==> src/rtl/rx_backend.sv <==
// Receive back end: packs each received frame with its error flags and queues it
// in a first-word-fall-through FIFO with a sticky overrun flag.
module rx_backend #(
    parameter int DEPTH = 8
) (
    input  logic                     clk_i,
    input  logic                     rst_i,
    input  logic                     cr_ds_i,
    input  logic [10:0]              frame_i,
    input  logic                     parity_err_i,
    input  logic                     frame_err_i,
    input  logic                     frame_valid_i,
    input  logic                     rx_read_i,
    input  logic                     ovr_clr_i,
    output logic [7:0]               rx_data_o,
    output logic                     rx_pe_o,
    output logic                     rx_fe_o,
    output logic                     rxne_o,
    output logic                     rxfull_o,
    output logic                     ovr_o,
    output logic [$clog2(DEPTH):0]   count_o
);

    localparam int AW = $clog2(DEPTH);
    localparam int CW = AW + 1;
    localparam logic [CW-1:0] FULL_CNT = CW'(DEPTH);

    logic [9:0]    mem [DEPTH];
    logic [AW-1:0] wr_ptr;
    logic [AW-1:0] rd_ptr;
    logic [CW-1:0] count;
    logic          ovr;

    logic          empty;
    logic          full;
    logic          pop;
    logic          push;
    logic          overrun;
    logic [7:0]    data_in;
    logic [9:0]    entry;
    logic [9:0]    head;
    logic          unused_frame_hi;

    // Frame bits above bit 7 carry stop/parity positions and are not stored.
    assign unused_frame_hi = ^frame_i[10:8];

    assign empty   = (count == '0);
    assign full    = (count == FULL_CNT);
    assign pop     = rx_read_i & ~empty;
    // A pop in the same cycle frees the slot, so a push into a full FIFO still lands.
    assign push    = frame_valid_i & (~full | pop);
    assign overrun = frame_valid_i & full & ~pop;

    assign data_in = cr_ds_i ? frame_i[7:0] : {1'b0, frame_i[6:0]};
    assign entry   = {frame_err_i, parity_err_i, data_in};

    always_ff @(posedge clk_i) begin
        if (push && rst_i) begin
            mem[wr_ptr] <= entry;
        end
    end

    always_ff @(posedge clk_i or negedge rst_i) begin
        if (!rst_i) begin
            wr_ptr <= '0;
            rd_ptr <= '0;
            count  <= '0;
            ovr    <= 1'b0;
        end else begin
            if (push) begin
                wr_ptr <= wr_ptr + AW'(1);
            end
            if (pop) begin
                rd_ptr <= rd_ptr + AW'(1);
            end
            if (push && !pop) begin
                count <= count + CW'(1);
            end else if (pop && !push) begin
                count <= count - CW'(1);
            end
            // A new overrun wins over a clear in the same cycle.
            if (overrun) begin
                ovr <= 1'b1;
            end else if (ovr_clr_i) begin
                ovr <= 1'b0;
            end
        end
    end

    assign head      = mem[rd_ptr];
    assign rx_data_o = empty ? 8'h00 : head[7:0];
    assign rx_pe_o   = ~empty & head[8];
    assign rx_fe_o   = ~empty & head[9];
    assign rxne_o    = ~empty;
    assign rxfull_o  = full;
    assign ovr_o     = ovr;
    assign count_o   = count;

endmodule

==> config.mk <==
export PLATFORM = asap7
export DESIGN_NAME = rx_backend
export DESIGN_NICKNAME = d
export VERILOG_FILES = /design/src/rtl/rx_backend.sv
export SDC_FILE = /design/constraint.sdc
export NUM_CORES = 1
export LEC_CHECK = 0
export BUFFER_PORTS_ARGS = -buffer_cell BUFx2_ASAP7_75t_R
export CAP_MARGIN = 20
export CORE_ASPECT_RATIO = 1.25
export CORE_MARGIN = 1
export CORE_UTILIZATION = 35
export CORNER = BC
export CTS_BUF_LIST = BUFx2_ASAP7_75t_R BUFx4_ASAP7_75t_R BUFx8_ASAP7_75t_R
export DETAILED_ROUTE_END_ITERATION = 10
export GPL_TIMING_DRIVEN = 0
export PLACE_DENSITY = 0.59
export SLEW_MARGIN = 40
export SYNTH_ARGS = -nofsm -noshare
export SYNTH_HDL_FRONTEND = slang
export SYNTH_SLANG_ARGS = --single-unit
==> constraint.sdc <==
# times in ps, capacitances in fF
create_clock -name clk_i -period 275 [get_ports clk_i]
set_clock_uncertainty 10 [all_clocks]
set_input_delay 13.75 -clock clk_i [delete_from_list [all_inputs] [get_ports clk_i]]
set_output_delay 13.75 -clock clk_i [all_outputs]
set_load 1 [all_outputs]
==> results of run 1 <==
metrics by stage:
step / instance area [µm²] / total power, W / cells / hold WS, ps / util
5_1_grt: 77.86 / 0.003098 / 707 / 0.6290 / 0.4073
3_5_place_dp: 73.95 / 0.002737 / 658 / 7.457 / 0.3869
2_1_floorplan: 68.44 / 0.002467 / 514 / -13.15 / -
4_1_cts: 77.86 / 0.003008 / 707 / 0.2662 / 0.4073
3_3_place_gp: 73.95 / 0.002716 / 658 / 7.701 / 0.3869
6_report: 77.86 / 0.003003 / 707 / 1.407 / 0.4073
power groups by stage:
stage               clock (W)  combinational (W)  sequential, W
floorplan                   0            0.00132        0.00114
global placement            0            0.00156        0.00116
detailed placement          0            0.00157        0.00116
CTS                  0.000280            0.00159        0.00114
global route         0.000292            0.00165        0.00115
finish               0.000277            0.00159        0.00114
registers in the layout (all words and copies together) (netlist names):
| register | flops |
|---|---|
| count_o | 4 |
| mem | 80 |
| ovr_o | 1 |
| rd_ptr | 3 |
| wr_ptr | 3 |
routing by layer:
layer | vias to the layer above | part of all wire
M3 | 278 | 0.52
M2 | 2697 | 0.37
M7 | - | 0
M1 | 1901 | -
M4 | 34 | 0.086
M6 | 0 | 0
M5 | 0 | 0.020
cells in the mapped netlist, drive strengths merged:
cell type  instances  area [µm²]
NOR2               1     0.08748
AND4               4      0.4374
OA211             23       2.683
AOI21             51       5.949
XNOR2              3      0.4811
AOI22             11       1.604
AO32               1      0.1166
XOR2               2      0.3208
OR3               13       1.137
NAND3              1      0.2916
NAND2             36       3.266
DFFASRHQN         11       4.170
OR5                1      0.1166
OR4                4      0.4228
FA                 1      0.2041
DFFHQN            80       23.33
AND3              37       3.237
BUF               41       4.549
AOI221             1      0.2041
INV               37       1.618
AND2              32       2.945
OR2                4      0.4666
AND5               3      0.3499
AO21              93       8.719
OA21              10       1.021
TIEHI              1     0.04374
OAI21              2      0.2333
cells by family after synthesis:
logic type | after synthesis | synth area share
AO/OA/AOI/OAI | 192 | 0.3019
AND/OR/NAND/NOR | 136 | 0.1876
flip-flops | 91 | 0.4044
buffers and inverters | 78 | 0.09069
XOR/XNOR | 5 | 0.01179
adder cells (fa/ha/maj) | 1 | 0.003002
other | 1 | 0.0006432
worst max-delay path, stage by stage (launching register included):
cell,delay (ps)
DFFASRHQNx1,65
NAND3x2,32
AO21x1,20
NAND2x1,14
FAx1,31
INVx1,17
OR5x1,37
NAND2x1,9
OR4x1,13
final timing paths:
kind	from	cells after the start	to
min reg2reg	mem[0][8]$_DFFE_PP_	2	mem[0][8]$_DFFE_PP_
max reg2reg	count_o[1]$_DFFE_PN0P_	8	count_o[2]$_DFFE_PN0P_
max in group asynchronous	rst_i	5	rd_ptr[2]$_DFFE_PN0P_
min in group asynchronous	rst_i	5	ovr_o$_DFFE_PN0P_
min	rx_read_i	5	count_o[0]$_DFFE_PN0P_
max	count_o[1]$_DFFE_PN0P_	8	count_o[2]$_DFFE_PN0P_
area by class of cell:
type | count | area (µm²) | area share
multi-input cells | 334 | 34.29 | 0.4404
flip-flops and latches | 91 | 27.50 | 0.3532
repair buffers | 64 | 4.666 | 0.05993
plain buffers | 41 | 4.549 | 0.05843
well taps | 114 | 3.324 | 0.04270
inverters | 37 | 1.618 | 0.02079
clock buffers | 9 | 0.9185 | 0.01180
clock inverters | 6 | 0.5103 | 0.006554
tie cells | 11 | 0.4811 | 0.006180
==> run_results.csv, run 1 <==
group,metric,value,unit
critical_path,cp_max_fo,9,
critical_path,cp-start-kind,"flop",
die,die_h,17.58,µm
run_status,outcome,"completed",
logic_synthesis,synth_area,68.00,µm²
sta,setup_viol,0,
critical_path,rrSetupSlack,13,ps
sta,rsz0062_at_grt,"no",
power,combPwrFrac,0.529,
power,netSwitchingFraction,0.3682,
power,p_per_area,38570,nW/µm²
cts,clkTransAtPathRegs,21,ps
min_path,worstHoldPathType,"input port to flop",
placement,pre_cts_slack,18.91,ps
grt,busiest_layer,"M3",
grt,use_m2,0.1615,
power,power.switching,0.001106,W
sta,hold_violations,0,
sta,max_freq,3.810,GHz
power,peakVddDrop,0.007460,V
drt,wirelength,1.601,mm
cts,postCtsSetupBuffers,0,
drt,firstDrtPassIters,4,
drt,m2_length,590,µm
final_layout,antenna_cells,0,
grt,grt_pass1_vias,4511,
power,p_int,0.001897,W
cts,clock_sinks,91,
grt,grt_max_degree,16,
placement,place.port_buffers,30,
placement,hpwlAfterDp,1.110,mm
final_layout,mostFrequentLayoutCells,"BUFx2, DFFHQNx1, AO21x1",
final_layout,final_nets,609,
grt,overflow,0,
final_layout,syn_to_final_growth,14.49,%
die,die_x,14.47,µm
drt,num_vias,4910,
power,p_leak,45.21,nW
grt,grt.m3_usage,0.1709,
sta,fin_crit_sh,0.9544,
cts,cts_max_level,3,
die,start_util,0.3558,
sta,tns,0,ps
logic_synthesis,yosysUniqueCellTypes,40,
die,io_pins,36,
die,core_area,191.1,µm²
job,max-cap-violations,0,
power,p_clk_frac,0.092,
placement,place.gp.congestion,0.6062,
cts,cts-root-buf,"BUFx4",
cts,clock_latency,49,ps
critical_path,worstSetupPathType,"flop to flop",
sta,finalMaxSlewViolations,0,
power,pwr-share-seq,0.379,
drt,drtIter0Drc,134,
critical_path,end_kind,"flop",
grt,grt_use_total,0.07760,
cts,cts_buffers,9,
logic_synthesis,synth-seq-cells,91,
final_layout,fill_cells,930,
drt,route.m4.wl,138,µm
critical_path,critical_path_arrival,289,ps
grt,grt_pass1_wl,2.409,mm
grt,use_m4,0.02411,
final_layout,final_common_cell,"BUFx2",
cts,holdBufCountCts,34,
logic_synthesis,syn-instance-count,504,
drt,viasPerCell,6.945,
cts,clockBufferDepth,2,
cts,post_cts_resized,0,
die,fp-row-count,57,
sta,worstMarginPinSlew,63.25,ps
sta,fin_crit,262.5,ps
drt,route.detailed.drc,0,
logic_synthesis,synth_warnings,1,
critical_path,cp.required,302,ps
sta,slew_headroom,0.8023,
drt,wl_m3,840,µm
drt,antenna_left,0,
drt,detail_route.wl_per_cell,2.264,µm
logic_synthesis,syn_area_per_cell,0.1349,µm²
logic_synthesis,seq_area_frac_synth,0.4044,
final_layout,drive_above_1_share,0.4047,
die,die_area,254.4,µm²
cts,tritoncts,"built",
sta,fin_ws,12.53,ps
Note: power is estimated with default switching activity, not from simulation.
==> run 2: changes to the inputs <==
Settings changed: MAX_ROUTING_LAYER set to M5.
==> run_results.csv, run 2 (synthesized netlist as in run 1, its figures left out) <==
group,metric,value,unit
drt,viasPerCell,6.846,
final_layout,seq_area,27.50,µm²
grt,grt_pass1_wl,2.409,mm
grt,grt.m3_usage,0.1720,
final_layout,mostFrequentLayoutCells,"BUFx2, DFFHQNx1, AO21x1",
critical_path,cp.required,302,ps
final_layout,drive_above_1_share,0.4047,
final_layout,top_register,"mem",
drt,route.detailed.drc,0,
cts,cts_buffers,9,
die,die_h,17.58,µm
cts,cts-root-buf,"BUFx4",
power,p_per_area,38560,nW/µm²
drt,wirelength,1.597,mm
min_path,worstHoldPathType,"input port to flop",
final_layout,antenna_cells,0,
power,p_leak,45.21,nW
job,max-cap-violations,0,
final_layout,final_nets,609,
critical_path,critical_path_arrival,288,ps
cts,clockBufferDepth,2,
critical_path,worstSetupPathType,"flop to flop",
sta,fin_ws,13.30,ps
sta,rsz0062_at_grt,"no",
sta,worstMarginPinSlew,63.19,ps
final_layout,fill_cells,930,
die,die_x,14.47,µm
sta,finalMaxSlewViolations,0,
placement,place.port_buffers,30,
critical_path,cp-start-kind,"flop",
die,fp-row-count,57,
sta,slew_headroom,0.8025,
grt,use_m4,0.02007,
final_layout,syn_to_final_growth,14.49,%
cts,cts_max_level,3,
grt,overflow,0,
final_layout,final_common_cell,"BUFx2",
final_layout,largest_reg_flops,80,
final_layout,fin_cells,707,
placement,hpwlAfterDp,1.110,mm
die,core_area,191.1,µm²
cts,clock_sinks,91,
placement,place.gp.congestion,0.6728,
drt,detail_route.wl_per_cell,2.259,µm
placement,placedCellCount,658,
final_layout,multi_input_area,34.29,µm²
sta,hold_violations,0,
sta,max_freq,3.821,GHz
die,die_area,254.4,µm²
grt,busiest_layer,"M3",
grt,use_m2,0.1651,
grt,grt_max_degree,16,
sta,fin_crit,261.7,ps
sta,fin_crit_sh,0.9516,
die,start_util,0.3558,
cts,tritoncts,"built",
critical_path,end_kind,"flop",
placement,pre_cts_slack,18.86,ps
cts,post_cts_resized,0,
power,peakVddDrop,0.007463,V
die,io_pins,36,
sta,tns,0,ps
drt,antenna_left,0,
cts,clock_latency,50,ps
grt,grt_use_total,0.1013,
drt,drtIter0Drc,136,
sta,hold_ws,1.361,ps
grt,grt_pass1_vias,4516,
cts,clkTransAtPathRegs,22,ps
run_status,outcome,"completed",
drt,num_vias,4840,
sta,setup_viol,0,
drt,firstDrtPassIters,4,
critical_path,cp_max_fo,9,
==> run 2: cell counts in the layout (fill, tap and decap cells not counted) <==
No cell type changed its count.
==> run 2: worst paths after layout <==
kind	cells past startpoint	to	start	slack, ps
min reg2reg	2	mem[0][8]$_DFFE_PP_	mem[0][8]$_DFFE_PP_	35
max reg2reg	8	count_o[2]$_DFFE_PN0P_	count_o[1]$_DFFE_PN0P_	13
max	8	count_o[2]$_DFFE_PN0P_	count_o[1]$_DFFE_PN0P_	13
min in group asynchronous	5	ovr_o$_DFFE_PN0P_	rst_i	3
max in group asynchronous	5	rd_ptr[2]$_DFFE_PN0P_	rst_i	237
min	4	mem[0][7]$_DFFE_PP_	frame_i[7]	1
==> run 2: per-stage QoR <==
stage                     cell area, µm²    util  total power [W]
after floorplan                    68.44       -         0.002467
after global placement             73.95  0.3869         0.002716
after detailed placement           73.95  0.3869         0.002737
after CTS                          77.86  0.4073         0.003008
after global routing               77.86  0.4073         0.003099
final                              77.86  0.4073         0.003002
==> run 2: report_power, final <==
group / switching, W / internal, W
sequential: 0.000180 / 0.000958
combinational: 0.000740 / 0.000847
clock: 0.000185 / 0.0000925
total: 0.00110 / 0.00190
==> run 2: final cells by class <==
cell class | count | share of cell area
Inverter | 37 | 0.02079
Sequential cell | 91 | 0.3532
Timing Repair Buffer | 64 | 0.05993
Tie cell | 11 | 0.006180
Clock buffer | 9 | 0.01180
Clock inverter | 6 | 0.006554
Tap cell | 114 | 0.04270
Buffer | 41 | 0.05843
Multi-Input combinational cell | 334 | 0.4404
==> run 2: metal layers <==
metal	wire [µm]	up-vias
M1	-	1901
M2	607	2658
M3	840	254
M4	119	27
M5	30	0
M6	0	0
M7	0	-
==> run 2: worst max-delay path: stages, from the launching register on <==
cell,delay [ps]
DFFASRHQNx1,65
NAND3x2,32
AO21x1,20
NAND2x1,14
FAx1,31
INVx1,16
OR5x1,37
NAND2x1,9
OR4x1,13
==> run 2: timing repair <==
item / CTS / global route
endpoints found under the hold margin: 88 / 0
hold buffers: 34 / 0
setup buffers: 0 / 0
endpoints found under the setup margin: 0 / 0
==> run 3: changes to the inputs <==
Settings changed: RECOVER_POWER set to 25.
==> run_results.csv, run 3 (synthesized netlist as in run 1, its figures left out) <==
group,metric,value,unit
sta,finalMaxSlewViolations,0,
critical_path,slowest_delay,65,ps
drt,wl_m3,839,µm
placement,place.gp.congestion,0.6728,
sta,fin_crit_sh,0.9540,
sta,tns,0,ps
die,die_x,14.47,µm
critical_path,cp_cell_sequence,"AND4x1 > AO21x1 > NAND2x1 > FAx1 > INVx1 > OR5x1 > NAND2x1 > OR4x1",
final_layout,syn_to_final_growth,14.19,%
cts,clkTransAtPathRegs,22,ps
grt,grt_use_total,0.1013,
die,die_h,17.58,µm
final_layout,top_register,"mem",
critical_path,cp_slowest_cell,"DFFASRHQNx1",
cts,cts_max_level,3,
power,p_leak,44.88,nW
final_layout,final_nets,609,
critical_path,rrSetupSlack,13,ps
final_layout,final_common_cell,"BUFx2",
critical_path,worstSetupEndpoint,"count_o[2]$_DFFE_PN0P_",
critical_path,crit-reg2reg-launch,"count_o[1]$_DFFE_PN0P_",
grt,grt_pass1_vias,4516,
cts,cts_buffers,9,
drt,detail_route.wl_per_cell,2.257,µm
die,core_area,191.1,µm²
sta,worstMarginPinSlew,63.19,ps
critical_path,worstSetupPathType,"flop to flop",
critical_path,end_kind,"flop",
drt,num_vias,4843,
final_layout,drive_above_1_share,0.4030,
drt,antenna_left,0,
critical_path,critical_path_arrival,289,ps
job,max-cap-violations,0,
final_layout,fin_util,0.4063,
critical_path,cp-start-kind,"flop",
critical_path,timing.critical_path.mode_cell,"NAND2x1",
sta,fin_crit,262.4,ps
final_layout,antenna_cells,0,
power,peakVddDrop,0.007459,V
placement,hpwlAfterDp,1.110,mm
cts,holdBufCountCts,34,
placement,place.port_buffers,30,
cts,post_cts_resized,0,
power,p_per_area,38510,nW/µm²
drt,route.m4.wl,119,µm
cts,clock_sinks,91,
drt,viasPerCell,6.850,
final_layout,largest_reg_flops,80,
final_layout,mostFrequentLayoutCells,"BUFx2, DFFHQNx1, AO21x1",
cts,tritoncts,"built",
drt,route.detailed.drc,0,
min_path,min_from,"frame_i[7]",
drt,firstDrtPassIters,4,
run_status,outcome,"completed",
cts,clock_latency,50,ps
critical_path,worstReg2RegEnd,"count_o[2]$_DFFE_PN0P_",
min_path,worstHoldPathType,"input port to flop",
drt,drtIter0Drc,137,
final_layout,fin_cells,707,
cts,postCtsSetupBuffers,0,
drt,wirelength,1.596,mm
die,io_pins,36,
critical_path,cp.required,302,ps
drt,m2_length,606,µm
die,fp-row-count,57,
grt,overflow,0,
die,die_area,254.4,µm²
critical_path,cp_max_fo,7,
critical_path,critPathLaunch,"count_o[1]$_DFFE_PN0P_",
grt,grt_max_degree,16,
sta,slew_headroom,0.8025,
grt,grt_pass1_wl,2.409,mm
critical_path,reg2reg_depth,8,
cts,cts-root-buf,"BUFx4",
sta,max_freq,3.812,GHz
sta,hold_violations,0,
placement,placedCellCount,658,
die,start_util,0.3558,
cts,clockBufferDepth,2,
sta,setup_viol,0,
sta,rsz0062_at_grt,"no",
-- run 3: power breakdown --
part,switching [W],internal [W],total [W]
combinational,0.000739,0.000837,0.00158
sequential,0.000178,0.000958,0.00114
clock,0.000185,0.0000925,0.000278
-- run 3: worst max-delay path, delay by kind of cell (launching register included) --
kind	cells	cell delay [ps]
AND/OR/NAND/NOR	5	108
flip-flops	1	65
adder cells (fa/ha/maj)	1	31
buffers and inverters	1	17
AO/OA/AOI/OAI	1	16
-- run 3: how the worst min path moves through the flow --
stage / to / slack [ps] / cells past startpoint
after global routing: mem[2][5]$_DFFE_PP_ / 0.4 / 4
after floorplan: count_o[0]$_DFFE_PN0P_ / -13 / 0
final: mem[0][7]$_DFFE_PP_ / 1 / 4
after detailed placement: ovr_o$_DFFE_PN0P_ / 7 / 1
after CTS: mem[2][5]$_DFFE_PP_ / 0.2 / 4
after global placement: ovr_o$_DFFE_PN0P_ / 8 / 1
-- run 3: layer usage --
metal / GRT usage / vias up / part of all wire
M6: - / 0 / 0
M4: 0.02007 / 27 / 0.075
M5: 0.01743 / 0 / 0.019
M2: 0.1651 / 2659 / 0.38
M3: 0.1720 / 256 / 0.53
M7: - / - / 0
M1: - / 1901 / -
-- run 3: per-stage QoR --
step	worst slack, ps	instance area (µm²)	power [W]	hold slack [ps]
after floorplan	34.24	68.44	0.002467	-13.15
after global placement	20.61	73.95	0.002716	7.706
after detailed placement	18.86	73.95	0.002737	7.470
after CTS	13.08	77.86	0.003008	0.2487
after global routing	4.204	77.65	0.003087	0.3816
final	12.64	77.65	0.002990	1.361
-- run 3: cell type report --
cell class	count	area, µm²
fillers	932	113.5
multi-input cells	334	34.28
flip-flops and latches	91	27.50
repair buffers	64	4.666
plain buffers	41	4.359
well taps	114	3.324
inverters	37	1.618
clock buffers	9	0.9185
clock inverters	6	0.5103
tie cells	11	0.4811
